<file path="src/rtl/histogram_pkg.sv">
// Shared types and constants for the histogram compressor/decompressor pair.
// Bin indices follow {stream_a, stream_b} order.
package histogram_pkg;

  typedef enum logic [1:0] {
    IDLE  = 2'd0,
    ACCUM = 2'd1,
    FLUSH = 2'd2
  } hc_state_t;

  localparam logic [1:0] BIN_00 = 2'b00;
  localparam logic [1:0] BIN_01 = 2'b01;
  localparam logic [1:0] BIN_10 = 2'b10;
  localparam logic [1:0] BIN_11 = 2'b11;

  localparam int NUM_BINS = 4;

  function automatic int hist_cnt_width(input int len);
    return $clog2(len + 1);
  endfunction

endpackage

</file>
<file path="src/rtl/histogram_compressor_bin_counter.sv">
// Up-counter with synchronous clear and increment enable.
// Used for each histogram bin and for the window sample count.
module histogram_bin_counter #(
  parameter int WIDTH = 8
) (
  input  logic             clk,
  input  logic             rst_n,
  input  logic             clr,
  input  logic             inc,
  output logic [WIDTH-1:0] count
);

  logic [WIDTH-1:0] count_q;
  logic [WIDTH-1:0] count_d;

  // Clear has priority so a new window never inherits a stale increment.
  always_comb begin
    count_d = count_q;
    if (clr) begin
      count_d = '0;
    end else if (inc) begin
      count_d = count_q + WIDTH'(1);
    end
  end

  always_ff @(posedge clk) begin
    if (!rst_n) begin
      count_q <= '0;
    end else begin
      count_q <= count_d;
    end
  end

  assign count = count_q;

endmodule

</file>
<file path="src/rtl/histogram_compressor.sv">
// Counts {stream_a, stream_b} pair occurrences over a window and hands the
// four bin counts to the consumer through a single-entry valid/ack register.
//
// state | meaning
// IDLE  | no window open; waiting for start_compress
// ACCUM | accepting samples into the bin accumulators
// FLUSH | window closed, counts frozen, waiting for the output slot to free
module histogram_compressor
  import histogram_pkg::*;
#(
  parameter int STREAM_LENGTH = 128,
  parameter int COUNTER_WIDTH = hist_cnt_width(STREAM_LENGTH)
) (
  input  logic                     clk,
  input  logic                     rst_n,
  input  logic                     start_compress,
  input  logic                     valid_in,
  input  logic                     stream_a,
  input  logic                     stream_b,
  input  logic                     end_window,
  output logic                     in_ready,
  output logic                     busy,
  output logic [COUNTER_WIDTH-1:0] count_00,
  output logic [COUNTER_WIDTH-1:0] count_01,
  output logic [COUNTER_WIDTH-1:0] count_10,
  output logic [COUNTER_WIDTH-1:0] count_11,
  output logic [COUNTER_WIDTH-1:0] window_len,
  output logic                     counts_valid,
  input  logic                     counts_ack
);

  localparam logic [COUNTER_WIDTH-1:0] LEN_MAX = COUNTER_WIDTH'(STREAM_LENGTH);

  hc_state_t state_q;
  hc_state_t state_d;

  logic [COUNTER_WIDTH-1:0] bin_cnt  [NUM_BINS];
  logic [COUNTER_WIDTH-1:0] bin_next [NUM_BINS];
  logic [COUNTER_WIDTH-1:0] samp_cnt;
  logic [COUNTER_WIDTH-1:0] samp_next;

  logic [COUNTER_WIDTH-1:0] cnt_out_q [NUM_BINS];
  logic [COUNTER_WIDTH-1:0] cnt_out_d [NUM_BINS];
  logic [COUNTER_WIDTH-1:0] len_q;
  logic [COUNTER_WIDTH-1:0] len_d;
  logic                     counts_valid_q;
  logic                     counts_valid_d;

  logic [1:0] bin_sel;
  logic       accept;
  logic       acc_clr;
  logic       hit_full;
  logic       close_win;
  logic       slot_free;
  logic       load;

  assign bin_sel   = {stream_a, stream_b};
  assign accept    = valid_in && in_ready;
  assign acc_clr   = (state_q == IDLE) && start_compress;
  assign samp_next = samp_cnt + COUNTER_WIDTH'(accept);
  assign hit_full  = accept && (samp_next == LEN_MAX);
  assign close_win = (state_q == ACCUM) && (end_window || hit_full);
  assign slot_free = !counts_valid_q || counts_ack;

  for (genvar b = 0; b < NUM_BINS; b++) begin : g_bin
    histogram_bin_counter #(
      .WIDTH (COUNTER_WIDTH)
    ) u_bin (
      .clk   (clk),
      .rst_n (rst_n),
      .clr   (acc_clr),
      .inc   (accept && (bin_sel == 2'(b))),
      .count (bin_cnt[b])
    );
  end

  histogram_bin_counter #(
    .WIDTH (COUNTER_WIDTH)
  ) u_samp (
    .clk   (clk),
    .rst_n (rst_n),
    .clr   (acc_clr),
    .inc   (accept),
    .count (samp_cnt)
  );

  // Next-cycle accumulator values, so a closing-cycle sample lands in the load.
  // In FLUSH nothing is accepted, so these equal the frozen accumulators.
  always_comb begin
    for (int b = 0; b < NUM_BINS; b++) begin
      bin_next[b] = bin_cnt[b] + COUNTER_WIDTH'(accept && (bin_sel == 2'(b)));
    end
  end

  always_ff @(posedge clk) begin
    if (!rst_n) begin
      state_q <= IDLE;
    end else begin
      state_q <= state_d;
    end
  end

  always_comb begin
    state_d = state_q;
    case (state_q)
      IDLE:    if (start_compress) state_d = ACCUM;
      ACCUM:   if (close_win)      state_d = slot_free ? IDLE : FLUSH;
      FLUSH:   if (slot_free)      state_d = IDLE;
      default:                     state_d = IDLE;
    endcase
  end

  always_comb begin
    in_ready = 1'b0;
    busy     = 1'b0;
    load     = 1'b0;
    case (state_q)
      ACCUM: begin
        in_ready = 1'b1;
        busy     = 1'b1;
        load     = close_win && slot_free;
      end
      FLUSH: begin
        busy = 1'b1;
        load = slot_free;
      end
      default: ;
    endcase
  end

  // A load in the same cycle as an ack keeps counts_valid high.
  always_comb begin
    for (int b = 0; b < NUM_BINS; b++) begin
      cnt_out_d[b] = cnt_out_q[b];
    end
    len_d          = len_q;
    counts_valid_d = counts_valid_q;
    if (load) begin
      for (int b = 0; b < NUM_BINS; b++) begin
        cnt_out_d[b] = bin_next[b];
      end
      len_d          = samp_next;
      counts_valid_d = 1'b1;
    end else if (counts_valid_q && counts_ack) begin
      counts_valid_d = 1'b0;
    end
  end

  always_ff @(posedge clk) begin
    if (!rst_n) begin
      for (int b = 0; b < NUM_BINS; b++) begin
        cnt_out_q[b] <= '0;
      end
      len_q          <= '0;
      counts_valid_q <= 1'b0;
    end else begin
      for (int b = 0; b < NUM_BINS; b++) begin
        cnt_out_q[b] <= cnt_out_d[b];
      end
      len_q          <= len_d;
      counts_valid_q <= counts_valid_d;
    end
  end

  assign count_00     = cnt_out_q[BIN_00];
  assign count_01     = cnt_out_q[BIN_01];
  assign count_10     = cnt_out_q[BIN_10];
  assign count_11     = cnt_out_q[BIN_11];
  assign window_len   = len_q;
  assign counts_valid = counts_valid_q;

endmodule

</file>
<file path="config.mk">
export PLATFORM = ihp-sg13g2
export DESIGN_NAME = histogram_compressor
export DESIGN_NICKNAME = d
export VERILOG_FILES = /design/src/rtl/histogram_pkg.sv /design/src/rtl/histogram_compressor_bin_counter.sv /design/src/rtl/histogram_compressor.sv
export SDC_FILE = /design/constraint.sdc
export NUM_CORES = 1
export LEC_CHECK = 0
export BUFFER_PORTS_ARGS = -buffer_cell sg13g2_buf_2
export CORE_AREA = 35 35 209 160
export DETAILED_ROUTE_END_ITERATION = 6
export DIE_AREA = 0 0 244 195
export GPL_TIMING_DRIVEN = 0
export PLACE_DENSITY_LB_ADDON = 0.25
export SYNTH_ARGS = -nofsm -noshare
export SYNTH_HDL_FRONTEND = slang
export SYNTH_SLANG_ARGS = --single-unit
</file>
<file path="constraint.sdc">
create_clock -name clk -period 1.4 [get_ports clk]
set_input_delay 0.07 -clock clk [delete_from_list [all_inputs] [get_ports clk]]
set_output_delay 0.07 -clock clk [all_outputs]
set_load 0.02 [all_outputs]
</file>
==> flow_summary.yaml, run 1 <==
global_routing:
  grt_overflow: 0
  grt_pass1_vias: 3127
  grt_start_max_net_pins: 17
  antenna_found_initial: 0
  grt.total_usage_pct: 4.06
  grt_pass1_wl_um: 21300
timing:
  timing.fmax_ghz: 0.738
  hold_ws_ns: 0.0737
  tightest_slew_ns: 0.250
  fin_crit_sh_pct: 96.8
  finalSetupViolCount: 0
  fin_setup_tns_ns: 0
  finClkSkew_ns: 0.00631
  drv_fanout: 1
  final_max_slew_viol_count: 0
  finalWorstSetupSlack_ns: 0.0452
  finalCriticalPeriod_ns: 1.35
  final-hold-violation-count: 0
  rsz0062_at_grt: "yes"
  slew_headroom_pct: 90.0
clocking:
  cts_made_buffers: 17
  cts_root_buf: "buf_8"
  htree_num_levels: 4
  clock_sink_count: 83
  tritoncts: "done"
  clkTransAtPathRegs_ns: 0.03
  clock_latency_ns: 0.30
  clockBufferDepth: 2
power:
  pwr-share-clk_pct: 41.4
  seq_power_share_pct: 53.6
  power_density_nw_per_um2: 655
  p_sw_mw: 0.987
  leakage_nw: 790
  internal_power_mw: 5.14
  swShare_pct: 16.1
  ir_drop_uv: 11700
  power_mw: 6.13
  combinationalPowerShare_pct: 5.0
critical_path:
  rr_startpoint: "u_samp.count[2]$_SDFFE_PP0P_"
  startpoint_type: "flop"
  required_ns: 1.58
  r2r_end: "cnt_out_q[0][9]$_SDFFE_PN0P_"
  cpPeakStageDelay_ns: 0.19
  crit_top_cell: "buf_16"
  critPathKind: "reg2reg"
  r2r_slack_ns: 0.05
  worst-path-max-fanout: 8
  cp_cell_sequence: "nand4_1 -> nor4_2 -> a21o_1 -> buf_8 -> buf_16 -> buf_16 -> buf_16 -> mux2_1 -> and2_1"
  cp_slowest_cell: "dfrbpq_2"
  arrival_ns: 1.54
  startpoint: "u_samp.count[2]$_SDFFE_PP0P_"
  worstSetupEndpoint: "cnt_out_q[0][9]$_SDFFE_PN0P_"
  cp-end-kind: "flop"
  r2r_cells: 9
detailed_routing:
  antenna_left: 0
  post-route-drc-count: 0
  wire_per_inst_um: 25.9
  wirelength_um: 13800
  wl_metal2_um: 6810
  metal4WireLength_um: 117
  firstDrtPassIters: 4
  via_per_inst: 5.12
  drt-initial-drc-count: 69
  wl_metal3_um: 6870
  vias: 2724
cells_and_area:
  drive_gt1_share_pct: 21.6
  num_antenna_cells: 0
  final_nets: 529
  fillCellCount: 1246
  fin_util_pct: 44.5
  synthToLayoutAreaGrowth_pct: 36.5
floorplan:
  die_area_um2: 47600
  io_pins: 51
  core_um2: 21000
  die_h_um: 195
  initial_core_util_pct: 32.6
  placementRows: 32
  die_w_um: 244
  nWellTaps: 0
synthesis:
  netlist_area_um2: 6860
  synth_cell_types: 26
  synth_area_leaders: "dfrbpq_1, xor2_1, a21oi_1"
  yosys_warnings: 1
  synth_top_cell_by_area: "dfrbpq_1"
  synth_ff_type: "dfrbpq_1"
  postSynthCellCount: 345
  synth_seq_cells: 83
  yosysTopAreaCellShare_pct: 59.3
  yosysSeqAreaShare_pct: 59.3
  syn_avg_cell_area_um2: 19.9
place:
  hpwl_um: 10800
  dp_slack_ns: -0.800
  gp_routability_congestion: 0.492
  portBuffers: 49
job:
  maxCapViolCount: 0
worst_hold_path:
  min_path_type: "in2reg"
outcome:
  failed_checks: "fanout limit"
  outcome: "finished with violations"
-- cell usage after synthesis, types with 4 or more instances --
master and instances:
buf_8 6, nand3b_1 5, nor3_1 9, nor4_1 4, nand4_1 6, xor2_1 29, and2_1 20, nand2_1 20
xnor2_1 11, nand2b_1 5, buf_1 11, inv_1 7, mux2_1 10, a21oi_1 27, mux2_2 6, dfrbpq_1 83
nand3_1 7, o21ai_1 25, nor2b_1 18, nor2_1 30
-- layout by cell type (no fill, tap or decap), types with 22 or more instances in the layout --
master	n
nor2_1	30
buf_1	22
tiehi	83
buf_2	52
o21ai_1	25
dfrbpq_1	78
buf_16	24
xor2_1	29
-- worst max-delay path: cells and delay by family, from the launching register on --
kind,cells,cell delay [ns]
and+or+nand+nor,3,0.43
buffers and inverters,4,0.30
AOI/OAI and AO/OA,1,0.16
DFF,1,0.19
muxes,1,0.16
-- final cells by class --
type	instances	area (um2)	share of cell area, %
clock inverters	13	70.8	0.756
clock buffers	17	749	8.01
flip-flops and latches	83	4080	43.5
repair buffers	75	911	9.73
tie cells	83	602	6.44
plain buffers	19	327	3.49
multi-input cells	235	2590	27.6
inverters	7	38.1	0.407
-- power by group through the flow --
stage | Clock, mW | Sequential, mW | Combinational, mW
2_1_floorplan | 0 | 3.33 | 0.133
3_3_place_gp | 0 | 3.31 | 0.240
3_5_place_dp | 0 | 3.31 | 0.256
4_1_cts | 2.59 | 3.28 | 0.282
5_1_grt | 2.68 | 3.29 | 0.340
6_report | 2.54 | 3.28 | 0.308
-- registers in the layout, summed over array words and instances (netlist names) --
register	cells
counts_valid	1
g_bin.u_bin.count	32
u_samp.count	8
window_len	8
cnt_out_q	32
state_q	2
-- per-stage QoR --
stage               instances  instance area, um2
finish                    532                9360
global route              532                9360
CTS                       532                9120
detailed placement        493                8020
global placement          476                7900
floorplan                 427                7450
-- logic make-up (layout without fill, tap and decap cells) --
kind of cell              Yosys count  in the layout  synth area share, %
AOI/OAI and AO/OA                  53             53                 7.06
xor gates and xnor gates           40             40                 8.47
buffers and inverters              26            131                 4.58
DFF                                83             83                 59.3
muxes                              16             16                 4.39
other                               1             83                0.106
and+or+nand+nor                   126            126                 16.1
-- worst min-delay path by stage --
stage / start / endpoint / slack [ns] / cells past startpoint
floorplan: start_compress / state_q[0]$_SDFFE_PN0P_ / 0.19 / 2
global route: rst_n / cnt_out_q[0][31]$_SDFFE_PN0P_ / 0.10 / 3
CTS: rst_n / state_q[0]$_SDFFE_PN0P_ / 0.07 / 3
finish: rst_n / state_q[0]$_SDFFE_PN0P_ / 0.07 / 3
detailed placement: start_compress / state_q[0]$_SDFFE_PN0P_ / 0.28 / 3
global placement: start_compress / state_q[0]$_SDFFE_PN0P_ / 0.27 / 3
-- metal layers --
layer	vias to the layer above	track usage, %	part of all wire, %
Metal5	-	0	0.036
Metal4	2	0	0.85
Metal3	16	7.42	50
Metal2	1203	8.91	49
Metal1	1503	-	-
-- timing repair --
item,in CTS,in global routing
gates resized for setup,32,25
setup buffers,9,3
setup endpoints to repair,60,39
hold endpoints to repair,2,0
hold buffers,3,0
pin swaps,8,11
(Power assumes the default switching activity.)
==> run 2: changes to the inputs <==
Settings changed: CELL_PAD_IN_SITES_DETAIL_PLACEMENT from default to 0, CELL_PAD_IN_SITES_GLOBAL_PLACEMENT from default to 1, PLACE_DENSITY from default to 0.6, PLACE_DENSITY_LB_ADDON 0.25 to default.
Clock period 1.4 ns to 1.65 ns, I/O delays scaled along.
==> run 2 against run 1 <==
The flow still finishes with violations (fanout limit). Clock skew grew 0.0038 ns. Worst hold slack gained 0.014 ns. Sequential power shrank 15%.
==> flow_summary.yaml, run 2 (same netlist as run 1, synthesis figures left out) <==
timing:
  finClkSkew_ns: 0.0101
  tightest_slew_ns: 0.325
  slew_headroom_pct: 87.0
  finalWorstSetupSlack_ns: 0.0759
  finalSetupViolCount: 0
  final_max_slew_viol_count: 0
  fin_crit_sh_pct: 95.4
  drv_fanout: 1
  finalCriticalPeriod_ns: 1.57
  timing.fmax_ghz: 0.635
  final-hold-violation-count: 0
clocking:
  cts_root_buf: "buf_8"
  clkTransAtPathRegs_ns: 0.03
  clock_latency_ns: 0.30
  cts_made_buffers: 17
  tritoncts: "done"
  clock_sink_count: 83
  clockBufferDepth: 2
  htree_num_levels: 4
global_routing:
  grt_pass1_vias: 2869
  grt_start_max_net_pins: 17
  grt_overflow: 0
  antenna_found_initial: 0
  grt_pass1_wl_um: 20400
  grt.total_usage_pct: 3.96
outcome:
  outcome: "finished with violations"
  failed_checks: "fanout limit"
floorplan:
  initial_core_util_pct: 32.6
  die_area_um2: 47600
  io_pins: 51
  die_h_um: 195
  nWellTaps: 0
  die_w_um: 244
  placementRows: 32
  core_um2: 21000
detailed_routing:
  firstDrtPassIters: 4
  via_per_inst: 4.92
  drt-initial-drc-count: 55
  antenna_left: 0
  wl_metal2_um: 6790
  metal4WireLength_um: 6
  wirelength_um: 13600
  post-route-drc-count: 0
  vias: 2612
  wl_metal3_um: 6850
  wire_per_inst_um: 25.7
  top_layer_used: "Metal4"
place:
  hpwl_um: 10700
  gp_routability_congestion: 0.484
  portBuffers: 49
  dp_slack_ns: -0.575
  placed_cells: 493
critical_path:
  cpPeakStageDelay_ns: 0.39
  required_ns: 1.82
  cp-end-kind: "flop"
  cp_slowest_cell: "dlygate4sd3_1"
  worst-path-max-fanout: 4
  critPathKind: "reg2reg"
  startpoint_type: "flop"
  arrival_ns: 1.75
  cp_cell_sequence: "nand4_1 -> nor4_2 -> buf_2 -> nand4_1 -> buf_2 -> nand3b_1 -> a21oi_1 -> dlygate4sd3_1"
cells_and_area:
  final_nets: 528
  drive_gt1_share_pct: 18.5
  final_cell_mix: "dfrbpq_1, tiehi, buf_2"
  synthToLayoutAreaGrowth_pct: 31.6
  fin_cells: 531
  fillCellCount: 1283
  num_antenna_cells: 0
  fin_util_pct: 42.9
worst_hold_path:
  min_path_type: "in2reg"
power:
  power_mw: 5.17
  power_density_nw_per_um2: 573
  leakage_nw: 800
  ir_drop_uv: 12600
job:
  maxCapViolCount: 0
[run 2: where the power goes]
part | internal [mW] | switching [mW] | total [mW]
sequential | 2.77 | 0.0128 | 2.78
combinational | 0.0882 | 0.136 | 0.224
clock | 1.47 | 0.686 | 2.16
total | 4.33 | 0.834 | 5.17
[run 2: worst max-delay path, delay by kind of cell, from the launching register on]
family / cells / cell delay, ns
buffers and inverters: 3 / 0.65
AND/OR/NAND/NOR: 4 / 0.53
flip-flops: 1 / 0.20
AO/OA/AOI/OAI: 1 / 0.07
[run 2: cell type report]
type / count / area, um2 / area share, %
multi-input combinational: 235 / 2530 / 28.0
inverter: 7 / 38.1 / 0.422
tie: 83 / 602 / 6.67
sequential: 83 / 4070 / 45.0
buffer: 19 / 276 / 3.06
clock buffer: 17 / 749 / 8.30
timing repair buffer: 74 / 699 / 7.74
clock inverter: 13 / 70.8 / 0.784
[run 2: final timing paths]
kind,startpoint,to,slack (ns),cells past startpoint
setup / recovery,u_samp.count[2]$_SDFFE_PP0P_,state_q[0]$_SDFFE_PN0P_,0.08,8
hold / removal,rst_n,cnt_out_q[0][31]$_SDFFE_PN0P_,0.09,3
setup reg to reg,u_samp.count[2]$_SDFFE_PP0P_,state_q[0]$_SDFFE_PN0P_,0.08,8
hold reg to reg,cnt_out_q[0][14]$_SDFFE_PN0P_,cnt_out_q[0][14]$_SDFFE_PN0P_,0.33,2
[run 2: through the flow]
stage,hold slack (ns),TNS [ns],area [um2]
after floorplan,0.202,0,7450
after global placement,0.284,0,7900
after detailed placement,0.288,-15.95,8020
after CTS,0.0656,0,8930
after global routing,0.0896,-0.00670,9030
final,0.0880,0,9030
[run 2: what timing repair did]
| item | 4_1_cts | 5_1_grt |
|---|---|---|
| pin swaps | 3 | 3 |
| setup endpoints to repair | 39 | 38 |
| hold buffers | 3 | 0 |
| gates resized for setup | 8 | 11 |
| hold endpoints to repair | 2 | 0 |
| setup buffers | 2 | 3 |
[run 2: layer usage]
metal | up-vias | track usage [%]
Metal4 | 0 | 0
Metal1 | 1494 | -
Metal5 | - | 0
Metal2 | 1114 | 8.60
Metal3 | 4 | 7.32
==> run 3: changes to the inputs <==
Settings changed: CORE_AREA 35 35 209 160 to 35 35 204 157, DIE_AREA 0 0 244 195 to 0 0 239 192, PLACE_DENSITY 0.6 to 0.63.
==> run 3 against run 2 <==
The flow still finishes with violations (fanout limit). Via count down 2.1%. Sequential power about the same. Critical endpoint unchanged. Count of clock-buffer cells in the layout unchanged. Global-route usage up 0.084 points. Worst hold slack worse by 0.075 ns. Die area down 3.6%. Clock power about the same. Design area down 0.38%. Combinational power about the same. Fmax up 3.2%. Critical path type unchanged.
==> flow_summary.yaml, run 3 (same netlist as run 1, synthesis figures left out) <==
timing:
  rsz0062_at_grt: "no"
  timing.fmax_ghz: 0.655
  tightest_slew_ns: 0.401
  final-hold-violation-count: 0
  finClkSkew_ns: 0.00890
  fin_setup_tns_ns: 0
  final_max_slew_viol_count: 0
  slew_headroom_pct: 84.0
  drv_fanout: 1
  hold_ws_ns: 0.0133
  finalSetupViolCount: 0
  finalCriticalPeriod_ns: 1.53
  fin_crit_sh_pct: 92.5
  finalWorstSetupSlack_ns: 0.124
critical_path:
  arrival_ns: 1.70
  critPathKind: "reg2reg"
  r2r_slack_ns: 0.12
  required_ns: 1.83
  worst-path-max-fanout: 4
  rr_startpoint: "u_samp.count[2]$_SDFFE_PP0P_"
  r2r_end: "state_q[0]$_SDFFE_PN0P_"
  cp-end-kind: "flop"
  r2r_cells: 9
  startpoint_type: "flop"
cells_and_area:
  fin_cells: 529
  drive_gt1_share_pct: 18.3
  final_area_um2: 8990
  fin_util_pct: 45.4
  final_cell_mix: "dfrbpq_1, tiehi, buf_2"
  synthToLayoutAreaGrowth_pct: 31.1
  num_antenna_cells: 0
  final_nets: 526
global_routing:
  grt_pass1_vias: 2853
  grt_start_max_net_pins: 17
  antenna_found_initial: 0
  grt.total_usage_pct: 4.04
  grt_overflow: 0
  grt_pass1_wl_um: 19800
power:
  power_density_nw_per_um2: 574
  leakage_nw: 725
  ir_drop_uv: 7160
  power_mw: 5.16
worst_hold_path:
  min_path_type: "in2reg"
  hold-path-cell-count: 4
  min_from: "counts_ack"
  hold_path_end: "state_q[1]$_SDFFE_PN0P_"
clocking:
  clkTransAtPathRegs_ns: 0.03
  clock_sink_count: 83
  clockBufferDepth: 2
  cts_root_buf: "buf_8"
  htree_num_levels: 4
  cts_made_buffers: 17
  tritoncts: "done"
  clock_latency_ns: 0.30
job:
  maxCapViolCount: 0
detailed_routing:
  wirelength_um: 13500
  vias: 2557
  post-route-drc-count: 0
  wire_per_inst_um: 25.6
  drt-initial-drc-count: 77
  firstDrtPassIters: 4
  antenna_left: 0
  via_per_inst: 4.83
floorplan:
  initial_core_util_pct: 34.6
  placementRows: 31
  nWellTaps: 0
  core_um2: 19800
  die_w_um: 239
  die_area_um2: 45900
  io_pins: 51
  die_h_um: 192
place:
  gp_routability_congestion: 0.499
  dp_slack_ns: -0.568
  placed_cells: 493
  portBuffers: 49
  dpl_cell_area_um2: 8020
  hpwl_um: 10600
outcome:
  outcome: "finished with violations"
  failed_checks: "fanout limit"
## run 3: cell count changes in the layout (fill, tap and decap cells not counted)
cell	before	now
buf_1	22	21
nor4_1	1	2
nor4_2	4	3
dlygate4sd3_1	3	2
## run 3: layout make-up
type,instances,area (um2)
Buffer,19,276
Clock buffer,17,749
Clock inverter,13,70.8
Fill cell,1187,10800
Inverter,7,38.1
Multi-Input combinational cell,235,2510
Sequential cell,83,4070
Tie cell,83,602
Timing Repair Buffer,72,675
## run 3: worst max-delay path by stage
stage,depth (start not counted),startpoint,end
after floorplan,7,u_samp.count[2]$_SDFFE_PP0P_,cnt_out_q[0][19]$_SDFFE_PN0P_
after global placement,6,state_q[1]$_SDFFE_PN0P_,cnt_out_q[0][19]$_SDFFE_PN0P_
after detailed placement,10,u_samp.count[2]$_SDFFE_PP0P_,cnt_out_q[0][23]$_SDFFE_PN0P_
after CTS,9,state_q[1]$_SDFFE_PN0P_,cnt_out_q[0][9]$_SDFFE_PN0P_
after global routing,9,u_samp.count[2]$_SDFFE_PP0P_,state_q[0]$_SDFFE_PN0P_
final,9,u_samp.count[2]$_SDFFE_PP0P_,state_q[0]$_SDFFE_PN0P_
## run 3: what timing repair did
item,CTS,global route
cloned,0,0
setup endpoints to repair,39,35
pin swaps,2,4
endpoints found under the hold margin,1,0
hold buffers,2,0
setup buffers,1,3
gates resized for setup,8,10
## run 3: per-layer routing
metal   vias to the layer above  routed length (um)  GRT usage, %
Metal1                     1486                   -             -
Metal3                       12                6830          7.67
Metal5                        -                   0             0
Metal2                     1059                6620          8.54
Metal4                        0                  70             0
## run 3: report_power, final
part	internal, mW	switching [mW]
clock	1.47	0.675
combinational	0.0870	0.136
sequential	2.77	0.0124
total	4.33	0.823
## run 3: critical path, cell delays in order, from the launching register on
cell and delay [ns]:
dfrbpq_1 0.20, nand4_1 0.12, buf_2 0.11, nor4_2 0.15
buf_2 0.14, nand4_1 0.09, buf_2 0.11, nand3b_1 0.05
a21oi_1 0.06, dlygate4sd3_1 0.38
